==> src/rtl/fifo_pkg.sv <==
// ----------------------------------------------------------------------------
// fifo_pkg
//  Shared constants and helpers for the sync_fifo block.
//  - DEFAULT_WIDTH / DEFAULT_DEPTH : default geometry of the FIFO.
//  - ptr_w(depth)                  : pointer width = address bits + 1 wrap bit.
// ----------------------------------------------------------------------------
package fifo_pkg;

    localparam int DEFAULT_WIDTH = 8;
    localparam int DEFAULT_DEPTH = 8;

    // One extra bit beyond the address lets full and empty be told apart
    // when the address bits of both pointers are equal.
    function automatic int ptr_w(input int depth);
        return $clog2(depth) + 1;
    endfunction

endpackage : fifo_pkg

==> src/rtl/sync_fifo_if.sv <==
// ----------------------------------------------------------------------------
// sync_fifo_if
//  Bundles the producer/consumer side of sync_fifo.
//  Signals:
//    wr_en, data_in   : write request and write data (master -> fifo)
//    rd_en            : pop request (master -> fifo)
//    data_out         : head-of-queue word, first-word-fall-through (fifo -> master)
//    full, empty      : flow-control flags (fifo -> master)
//    count, overflow, underflow : status outputs, present only when the
//                       FIFO_STATUS_EN macro is defined.
//  Modports: master (producer/consumer), slave (the FIFO itself).
// ----------------------------------------------------------------------------
interface sync_fifo_if #(
    parameter int WIDTH = fifo_pkg::DEFAULT_WIDTH
`ifdef FIFO_STATUS_EN
    ,
    parameter int CNT_W = fifo_pkg::ptr_w(fifo_pkg::DEFAULT_DEPTH)
`endif
);

    logic             wr_en;
    logic             rd_en;
    logic [WIDTH-1:0] data_in;
    logic [WIDTH-1:0] data_out;
    logic             full;
    logic             empty;
`ifdef FIFO_STATUS_EN
    logic [CNT_W-1:0] count;
    logic             overflow;
    logic             underflow;
`endif

    modport master (
        output wr_en,
        output rd_en,
        output data_in,
        input  data_out,
        input  full,
        input  empty
`ifdef FIFO_STATUS_EN
        ,
        input  count,
        input  overflow,
        input  underflow
`endif
    );

    modport slave (
        input  wr_en,
        input  rd_en,
        input  data_in,
        output data_out,
        output full,
        output empty
`ifdef FIFO_STATUS_EN
        ,
        output count,
        output overflow,
        output underflow
`endif
    );

endinterface : sync_fifo_if

==> src/rtl/fifo_mem.sv <==
// ----------------------------------------------------------------------------
// fifo_mem
//  DEPTH x WIDTH storage array for sync_fifo.
//  Synchronous write port, asynchronous read port, no reset on the array.
//  Ports:
//    clk     : write clock
//    i_we    : write enable
//    i_waddr : write address
//    i_wdata : write data
//    i_raddr : read address
//    o_rdata : read data (combinational from the array)
// ----------------------------------------------------------------------------
module fifo_mem #(
    parameter int WIDTH = 8,
    parameter int DEPTH = 8
) (
    input  logic                     clk,
    input  logic                     i_we,
    input  logic [$clog2(DEPTH)-1:0] i_waddr,
    input  logic [WIDTH-1:0]         i_wdata,
    input  logic [$clog2(DEPTH)-1:0] i_raddr,
    output logic [WIDTH-1:0]         o_rdata
);

    logic [WIDTH-1:0] r_mem [DEPTH];

    always_ff @(posedge clk) begin
        if (i_we) begin
            r_mem[i_waddr] <= i_wdata;
        end
    end

    // Unregistered read so the head word is visible in the same cycle
    // the consumer pops it.
    assign o_rdata = r_mem[i_raddr];

endmodule : fifo_mem

==> src/rtl/sync_fifo.sv <==
// ----------------------------------------------------------------------------
// sync_fifo
//  Single-clock FIFO with first-word-fall-through read.
//  Ports:
//    clk  : rising-edge clock
//    arst : asynchronous reset, active-high; empties the FIFO
//    bus  : sync_fifo_if.slave (wr_en, rd_en, data_in, data_out, full, empty
//           and, with FIFO_STATUS_EN, count/overflow/underflow)
//  Optional feature macro: FIFO_STATUS_EN
//    Adds occupancy count plus registered overflow/underflow pulses.
//  Writes while full and reads while empty are ignored.
// ----------------------------------------------------------------------------
module sync_fifo
    import fifo_pkg::*;
#(
    parameter int WIDTH = DEFAULT_WIDTH,
    parameter int DEPTH = DEFAULT_DEPTH
) (
    input  logic     clk,
    input  logic     arst,
    sync_fifo_if.slave bus
);

    localparam int PTR_W  = ptr_w(DEPTH);
    localparam int ADDR_W = PTR_W - 1;

    generate
        if (DEPTH < 2 || (DEPTH & (DEPTH - 1)) != 0) begin : g_bad_depth
            $error("sync_fifo: DEPTH must be a power of two and at least 2");
        end
    endgenerate

    logic [PTR_W-1:0] r_wr_ptr;
    logic [PTR_W-1:0] r_rd_ptr;
    logic             w_empty;
    logic             w_full;
    logic             w_wr_accept;
    logic             w_rd_accept;
    logic [WIDTH-1:0] w_head;

    // Equal pointers: nothing held. Same slot but opposite lap: all slots held.
    assign w_empty = (r_wr_ptr == r_rd_ptr);
    assign w_full  = (r_wr_ptr[ADDR_W-1:0] == r_rd_ptr[ADDR_W-1:0])
                  && (r_wr_ptr[ADDR_W] != r_rd_ptr[ADDR_W]);

    // Gating on the current flags gives the required simultaneous behaviour:
    // full lets only the read through, empty lets only the write through.
    assign w_wr_accept = bus.wr_en && !w_full;
    assign w_rd_accept = bus.rd_en && !w_empty;

    always_ff @(posedge clk or posedge arst) begin
        if (arst) begin
            r_wr_ptr <= '0;
            r_rd_ptr <= '0;
        end else begin
            if (w_wr_accept) begin
                r_wr_ptr <= r_wr_ptr + PTR_W'(1);
            end
            if (w_rd_accept) begin
                r_rd_ptr <= r_rd_ptr + PTR_W'(1);
            end
        end
    end

    fifo_mem #(
        .WIDTH (WIDTH),
        .DEPTH (DEPTH)
    ) u_mem (
        .clk     (clk),
        .i_we    (w_wr_accept),
        .i_waddr (r_wr_ptr[ADDR_W-1:0]),
        .i_wdata (bus.data_in),
        .i_raddr (r_rd_ptr[ADDR_W-1:0]),
        .o_rdata (w_head)
    );

    // Stale storage is masked so an empty FIFO always presents zero.
    assign bus.data_out = w_empty ? '0 : w_head;
    assign bus.full     = w_full;
    assign bus.empty    = w_empty;

`ifdef FIFO_STATUS_EN
    logic r_overflow;
    logic r_underflow;

    always_ff @(posedge clk or posedge arst) begin
        if (arst) begin
            r_overflow  <= 1'b0;
            r_underflow <= 1'b0;
        end else begin
            r_overflow  <= bus.wr_en && w_full;
            r_underflow <= bus.rd_en && w_empty;
        end
    end

    // Modulo-2*DEPTH difference of the pointers is the occupancy 0..DEPTH.
    assign bus.count     = r_wr_ptr - r_rd_ptr;
    assign bus.overflow  = r_overflow;
    assign bus.underflow = r_underflow;
`endif

endmodule : sync_fifo

==> src/flat_wrapper.sv <==
// flat-port wrapper written by rule: the top's interface ports become plain ports
module sync_fifo_flat import fifo_pkg::*;
#(
    parameter int WIDTH = DEFAULT_WIDTH,
    parameter int DEPTH = DEFAULT_DEPTH
)
  (clk, arst, bus_wr_en, bus_rd_en, bus_data_in, bus_data_out, bus_full, bus_empty);
  sync_fifo_if #(.WIDTH(WIDTH)) bus_i ();
  input  logic clk;
  input  logic arst;
  input wire logic [$bits(bus_i.wr_en)-1:0] bus_wr_en;
  input wire logic [$bits(bus_i.rd_en)-1:0] bus_rd_en;
  input wire logic [$bits(bus_i.data_in)-1:0] bus_data_in;
  output wire logic [$bits(bus_i.data_out)-1:0] bus_data_out;
  output wire logic [$bits(bus_i.full)-1:0] bus_full;
  output wire logic [$bits(bus_i.empty)-1:0] bus_empty;
  assign bus_i.wr_en = bus_wr_en;
  assign bus_i.rd_en = bus_rd_en;
  assign bus_i.data_in = bus_data_in;
  assign bus_data_out = bus_i.data_out;
  assign bus_full = bus_i.full;
  assign bus_empty = bus_i.empty;
  sync_fifo #(.WIDTH(WIDTH), .DEPTH(DEPTH)) u_core (.clk(clk), .arst(arst), .bus(bus_i));
endmodule
==> config.mk <==
export PLATFORM = asap7
export DESIGN_NAME = sync_fifo_flat
export DESIGN_NICKNAME = d
export VERILOG_FILES = /design/src/rtl/fifo_pkg.sv /design/src/rtl/sync_fifo_if.sv /design/src/rtl/fifo_mem.sv /design/src/rtl/sync_fifo.sv /design/src/flat_wrapper.sv
export SDC_FILE = /design/constraint.sdc
export NUM_CORES = 1
export LEC_CHECK = 0
export ABC_AREA = 1
export BUFFER_PORTS_ARGS = -buffer_cell BUFx2_ASAP7_75t_R
export CAP_MARGIN = 25
export CORE_AREA = 1 1 14.9 15.1
export CORNER = WC
export CTS_BUF_LIST = BUFx4_ASAP7_75t_R BUFx8_ASAP7_75t_R BUFx16f_ASAP7_75t_R
export DETAILED_ROUTE_END_ITERATION = 16
export DIE_AREA = 0 0 15.9 16.1
export GPL_TIMING_DRIVEN = 0
export PLACE_DENSITY = 0.52
export SLEW_MARGIN = 5
export SYNTH_ARGS = -nofsm -noshare
export SYNTH_HDL_FRONTEND = slang
export SYNTH_SLANG_ARGS = --single-unit
==> constraint.sdc <==
# times in ps, capacitances in fF
create_clock -name clk -period 550 [get_ports clk]
set_clock_uncertainty 20 [all_clocks]
set_input_delay 82.5 -clock clk [delete_from_list [all_inputs] [get_ports clk]]
set_output_delay 82.5 -clock clk [all_outputs]
set_load 5 [all_outputs]
==> results of run 1 <==
==> cell usage after synthesis (all sizes together) <==
master / n / area share
INV: 83 / 0.055
AO21: 81 / 0.11
NAND2: 77 / 0.10
OAI21: 67 / 0.12
NAND3: 65 / 0.16
DFFHQN: 64 / 0.28
BUF: 44 / 0.056
AOI21: 10 / 0.018
XOR2: 10 / 0.024
DFFASRHQN: 8 / 0.046
NOR2: 7 / 0.010
AND3: 6 / 0.0079
XNOR2: 4 / 0.0097
AND2: 1 / 0.0013
NOR3: 1 / 0.0024
TIEHI: 1 / 0.00066
==> routing by layer <==
| metal | track usage | vias to the layer above |
|---|---|---|
| M1 | - | 1768 |
| M2 | 0.184 | 2439 |
| M3 | 0.142 | 176 |
| M4 | 0.0146 | 18 |
| M5 | 0.0212 | 0 |
| M6 | 0 | 0 |
| M7 | 0 | - |
==> path summary, 6_finish.rpt <==
check / to / cells after the start
setup / recovery: bus_data_out[1] / 8
hold / removal: u_core.r_wr_ptr[2] / 3
setup reg to reg: u_core.u_mem.r_mem[6][1] / 7
hold reg to reg: u_core.u_mem.r_mem[7][1] / 3
max in group asynchronous: u_core.r_wr_ptr[0] / 3
min in group clk: u_core.u_mem.r_mem[1][7] / 3
==> flip-flops by register name, summed over array words and instances, names as in the netlist <==
register and count:
u_core.r_wr_ptr 4, u_core.u_mem.r_mem 64, u_core.r_rd_ptr 4
==> cell type report <==
cell class | count | area (um^2) | area share
plain buffers | 44 | 4.36 | 0.0590
clock buffers | 13 | 1.55 | 0.0209
clock inverters | 3 | 0.190 | 0.00257
inverters | 83 | 3.73 | 0.0505
multi-input cells | 330 | 37.2 | 0.504
flip-flops and latches | 72 | 21.7 | 0.294
well taps | 102 | 2.97 | 0.0403
tie cells | 8 | 0.350 | 0.00474
repair buffers | 23 | 1.81 | 0.0245
==> worst max-delay path: stages, from the launching register on <==
cell and delay (ps):
DFFASRHQNx1 96, BUFx6f 36, INVx3 18, BUFx6f 35, AO21x1 38, AO21x1 34, AO21x1 39, AOI21x1 22
BUFx3 41
==> timing repair <==
action                                  in CTS  in global routing
endpoints found under the setup margin       8                  9
gates resized for setup                     37                  2
endpoints found under the hold margin        8                  0
cloned                                       0                  1
setup buffers                                6                  3
pin swaps                                    4                  8
hold buffers                                 1                  0
==> cells by family after synthesis <==
kind of cell,after synthesis,share of synthesized area
AO/OA/AOI/OAI,158,0.243
XOR/XNOR,14,0.0339
buffers and inverters,127,0.111
flip-flops,72,0.328
other,1,0.000661
AND/OR/NAND/NOR,157,0.283
==> through the flow <==
step / utilization / TNS (ps) / setup WS, ps
floorplan: - / 0 / 60.4
global placement: 0.370 / -91.8 / -13.8
detailed placement: 0.370 / -110 / -16.8
CTS: 0.386 / -107 / -15.3
global route: 0.388 / -213 / -28.4
finish: 0.388 / -57.9 / -8.54
==> power by group through the flow <==
stage,clock [mW],sequential [mW],combinational [mW]
3_3_place_gp,0,0.264,0.495
6_report,0.0842,0.258,0.533
5_1_grt,0.0890,0.261,0.558
3_5_place_dp,0,0.265,0.499
2_1_floorplan,0,0.258,0.426
4_1_cts,0.0858,0.259,0.527
==> impl_metrics.json, run 1 <==
{
  "max_slew.worst_pin.slew_ps": 162,
  "track_usage": 0.0740,
  "ys_types": 21,
  "wl_um": 1530,
  "critPathLaunchType": "flip-flop",
  "vdd_drop_max_mv": 3.82,
  "synth.yosys.seq_area_share": 0.328,
  "clockPowerShare": 0.096,
  "clkTransAtPathRegs_ps": 35,
  "syn_area_um2": 66.1,
  "sw_frac_of_total": 0.441,
  "diodes": 0,
  "drc_errors": 0,
  "m3WireLength_um": 729,
  "wl_per_cell_um": 2.25,
  "pwr-share-seq": 0.295,
  "fp.coreArea_um2": 190,
  "worstPathRequired_ps": 448,
  "synthesis.instances": 529,
  "powerDensity_nw_per_um2": 11800,
  "cp-end-kind": "primary output",
  "status": "complete, but fails checks",
  "final_cell_mix": "INVx1, AO21x1, NAND2x1",
  "start_util": 0.348,
  "die_w_um": 15.9,
  "avgSynthCellArea_um2": 0.125,
  "leakagePower_nw": 696,
  "num_vias": 4401,
  "max_freq_ghz": 1.79,
  "p_switching_mw": 0.386,
  "arrival_ps": 456,
  "setup_viol": 8,
  "cts_root_buffer": "BUFx4",
  "ys_warn_count": 1,
  "gp_congestion": 0.559,
  "placed_area_um2": 70.4,
  "syn_to_final_growth_pct": 11.6,
  "min-delay-path-class": "in -> async",
  "cts_buffer_depth": 2,
  "cts-htree-levels": 3,
  "hpwlAfterDp_um": 1110,
  "fillCellCount": 954,
  "firstDrtPassIters": 2,
  "fin_crit_ps": 559,
  "violations": "setup timing",
  "final_nets": 583,
  "min_period_over_period": 1.02,
  "drv_slew": 0,
  "fp-row-count": 51,
  "cts_tree": "built",
  "maxSlewHeadroom": 0.493,
  "clock_sinks": 72,
  "ys_seq_elements": 72,
  "fin_hold_ws_ps": 13.6,
  "dp.cells": 651,
  "rsz0062_at_grt": "yes",
  "ant_nets": 0,
  "final_area_um2": 73.8,
  "m2_length_um": 680,
  "drive_above_1_share": 0.179,
  "p_int_mw": 0.488,
  "path_max_fanout": 10,
  "fp.dieH_um": 16.1,
  "io_pins": 22,
  "finalPower_mw": 0.875,
  "grt_pass1_wl_um": 2290,
  "hold_violations": 0,
  "rrSetupSlack_ps": 71,
  "wl_m4_um": 88,
  "overflow": 0,
  "portBuffers": 13,
  "numCtsBuffers": 9,
  "finalNonFillerCells": 678,
  "drv_cap": 0,
  "clock_latency_ps": 92,
  "routed_via_density": 6.49,
  "worst_slack_ps": -8.54,
  "drtIter0Drc": 84,
  "routed.top_layer": "M5",
  "fp.dieArea_um2": 256,
  "grt_start_max_net_pins": 12,
  "grt_pass1_vias": 4123,
  "r2r_start": "u_core.r_wr_ptr[3]",
  "combPwrFrac": 0.609,
  "path_class": "reg -> out",
  "startpoint": "u_core.r_rd_ptr[1]"
}
Note: power is estimated with default switching activity, not from simulation.
==> run 2, diff against run 1 <==
--- a/config.mk
+++ b/config.mk
@@ -10,7 +10,6 @@
 export CAP_MARGIN = 25
 export CORE_AREA = 1 1 14.9 15.1
 export CORNER = WC
-export CTS_BUF_LIST = BUFx4_ASAP7_75t_R BUFx8_ASAP7_75t_R BUFx16f_ASAP7_75t_R
 export DETAILED_ROUTE_END_ITERATION = 16
 export DIE_AREA = 0 0 15.9 16.1
 export GPL_TIMING_DRIVEN = 0
==> run 2 against run 1 <==
  * The run still ends with setup timing unresolved
  * Register-to-register slack hardly changed
  * Final cell count unchanged
  * Power rose by 0.48%
  * Non-clock buffer count stayed put
  * Die area did not move
  * Cell area is 0.12% higher
  * First-iteration DRC count down 11%
  * Combinational power is essentially flat
  * Clock power rose by 4.8%
==> impl_metrics.json, run 2 (synthesized netlist as in run 1, its figures left out) <==
{
  "worst_slack_ps": -9.33,
  "cts_tree": "built",
  "wl_um": 1530,
  "fp-row-count": 51,
  "min_period_over_period": 1.02,
  "leakagePower_nw": 698,
  "drc_errors": 0,
  "wl_per_cell_um": 2.25,
  "num_vias": 4404,
  "syn_to_final_growth_pct": 11.8,
  "routed_via_density": 6.50,
  "drtIter0Drc": 75,
  "track_usage": 0.0740,
  "dp.cells": 651,
  "drive_above_1_share": 0.179,
  "vdd_drop_max_mv": 3.82,
  "hpwlAfterDp_um": 1110,
  "cts_buffer_depth": 2,
  "clock_latency_ps": 92,
  "grt_pass1_vias": 4123,
  "cts_root_buffer": "BUFx4",
  "drv_slew": 0,
  "finalPower_mw": 0.879,
  "io_pins": 22,
  "cp-end-kind": "primary output",
  "dp_slack_ps": -16.8,
  "clock_sinks": 72,
  "violations": "setup timing",
  "timing.setup.tns_ps": -65.1,
  "firstDrtPassIters": 2,
  "p_int_mw": 0.492,
  "min-delay-path-class": "in -> async",
  "powerDensity_nw_per_um2": 11900,
  "hold_violations": 0,
  "critPathLaunchType": "flip-flop",
  "fin_crit_ps": 559,
  "ant_nets": 0,
  "worstPathRequired_ps": 448,
  "die_w_um": 15.9,
  "overflow": 0,
  "grt_pass1_wl_um": 2290,
  "finalNonFillerCells": 678,
  "fp.dieArea_um2": 256,
  "clockPowerShare": 0.100,
  "grt_start_max_net_pins": 12,
  "numCtsBuffers": 9,
  "start_util": 0.348,
  "diodes": 0,
  "cts-htree-levels": 3,
  "regMostFlops": "u_core.u_mem.r_mem",
  "setup_viol": 8,
  "status": "complete, but fails checks",
  "combPwrFrac": 0.606,
  "max_slew.worst_pin.slew_ps": 163,
  "fp.coreArea_um2": 190,
  "clkTransAtPathRegs_ps": 34,
  "arrival_ps": 457,
  "fp.dieH_um": 16.1,
  "rsz0062_at_grt": "yes",
  "portBuffers": 13,
  "sw_frac_of_total": 0.440,
  "path_max_fanout": 10,
  "largest_reg_flops": 64,
  "final_nets": 583,
  "reg_top3": "u_core.u_mem.r_mem (64), u_core.r_rd_ptr (4), u_core.r_wr_ptr (4)",
  "p_switching_mw": 0.386,
  "max_freq_ghz": 1.79,
  "maxSlewHeadroom": 0.490,
  "drv_cap": 0,
  "gp_congestion": 0.559,
  "pwr-share-seq": 0.293,
  "final_cell_mix": "INVx1, AO21x1, NAND2x1",
  "path_class": "reg -> out",
  "fillCellCount": 954
}
## run 2: path summary, 6_finish.rpt
kind                                          startpoint                       end  slack (ps)  cells after the start
worst max-delay path                  u_core.r_rd_ptr[0]           bus_data_out[2]          -9                      8
worst min-delay path                                arst        u_core.r_rd_ptr[0]          14                      3
worst max register to register        u_core.r_wr_ptr[3]  u_core.u_mem.r_mem[6][1]          71                      7
worst min register to register  u_core.u_mem.r_mem[7][1]  u_core.u_mem.r_mem[7][1]          73                      3
max in group asynchronous                           arst        u_core.r_rd_ptr[3]         465                      3
min in group clk                          bus_data_in[7]  u_core.u_mem.r_mem[1][7]          39                      3
## run 2: timing repair
action                                  CTS  global route
gates cloned                              0             1
pin swaps                                 4             8
setup buffers                             6             3
resized for setup                        37             2
hold buffers                              1             0
endpoints found under the hold margin     8             0
endpoints found under the setup margin    8             9
## run 2: power by group through the flow
stage	registers, mW	clock network (mW)	logic (mW)
2_1_floorplan	0.258	0	0.426
3_3_place_gp	0.264	0	0.495
3_5_place_dp	0.265	0	0.499
4_1_cts	0.259	0.0896	0.527
5_1_grt	0.261	0.0926	0.558
6_report	0.258	0.0882	0.533
## run 2: metrics by stage
stage	hold WS, ps	instance area [um^2]	util
after detailed placement	73.8	70.4	0.370
after CTS	11.2	73.6	0.386
after floorplan	60.5	66.5	-
after global placement	73.3	70.4	0.370
after global routing	10.8	73.9	0.388
final	13.7	73.9	0.388
## run 2: area by class of cell
type,instances,area (um^2),area share
buffer,44,4.36,0.0590
clock buffer,15,1.75,0.0237
clock inverter,1,0.0729,0.000986
inverter,83,3.73,0.0505
multi-input combinational,330,37.2,0.503
sequential,72,21.7,0.293
tap,102,2.97,0.0402
tie,8,0.350,0.00473
timing repair buffer,23,1.81,0.0245
## run 2: metal layers
layer  global-route usage  wire length [um]  vias up  part of all wire
M7                      0                 0        -                 0
M6                      0                 0        0                 0
M5                 0.0217                27        0             0.018
M4                 0.0146                83       17             0.054
M3                  0.142               729      166              0.48
M2                  0.183               684     2453              0.45
M1                      -                 -     1768                 -
## run 2: worst max-delay path, cell delays in order (launching register included)
cell,delay (ps)
DFFASRHQNx1,97
BUFx6f,42
INVx6,18
BUFx12f,29
AO21x1,32
AO21x1,38
AO21x1,40
AOI21x1,21
BUFx3,41
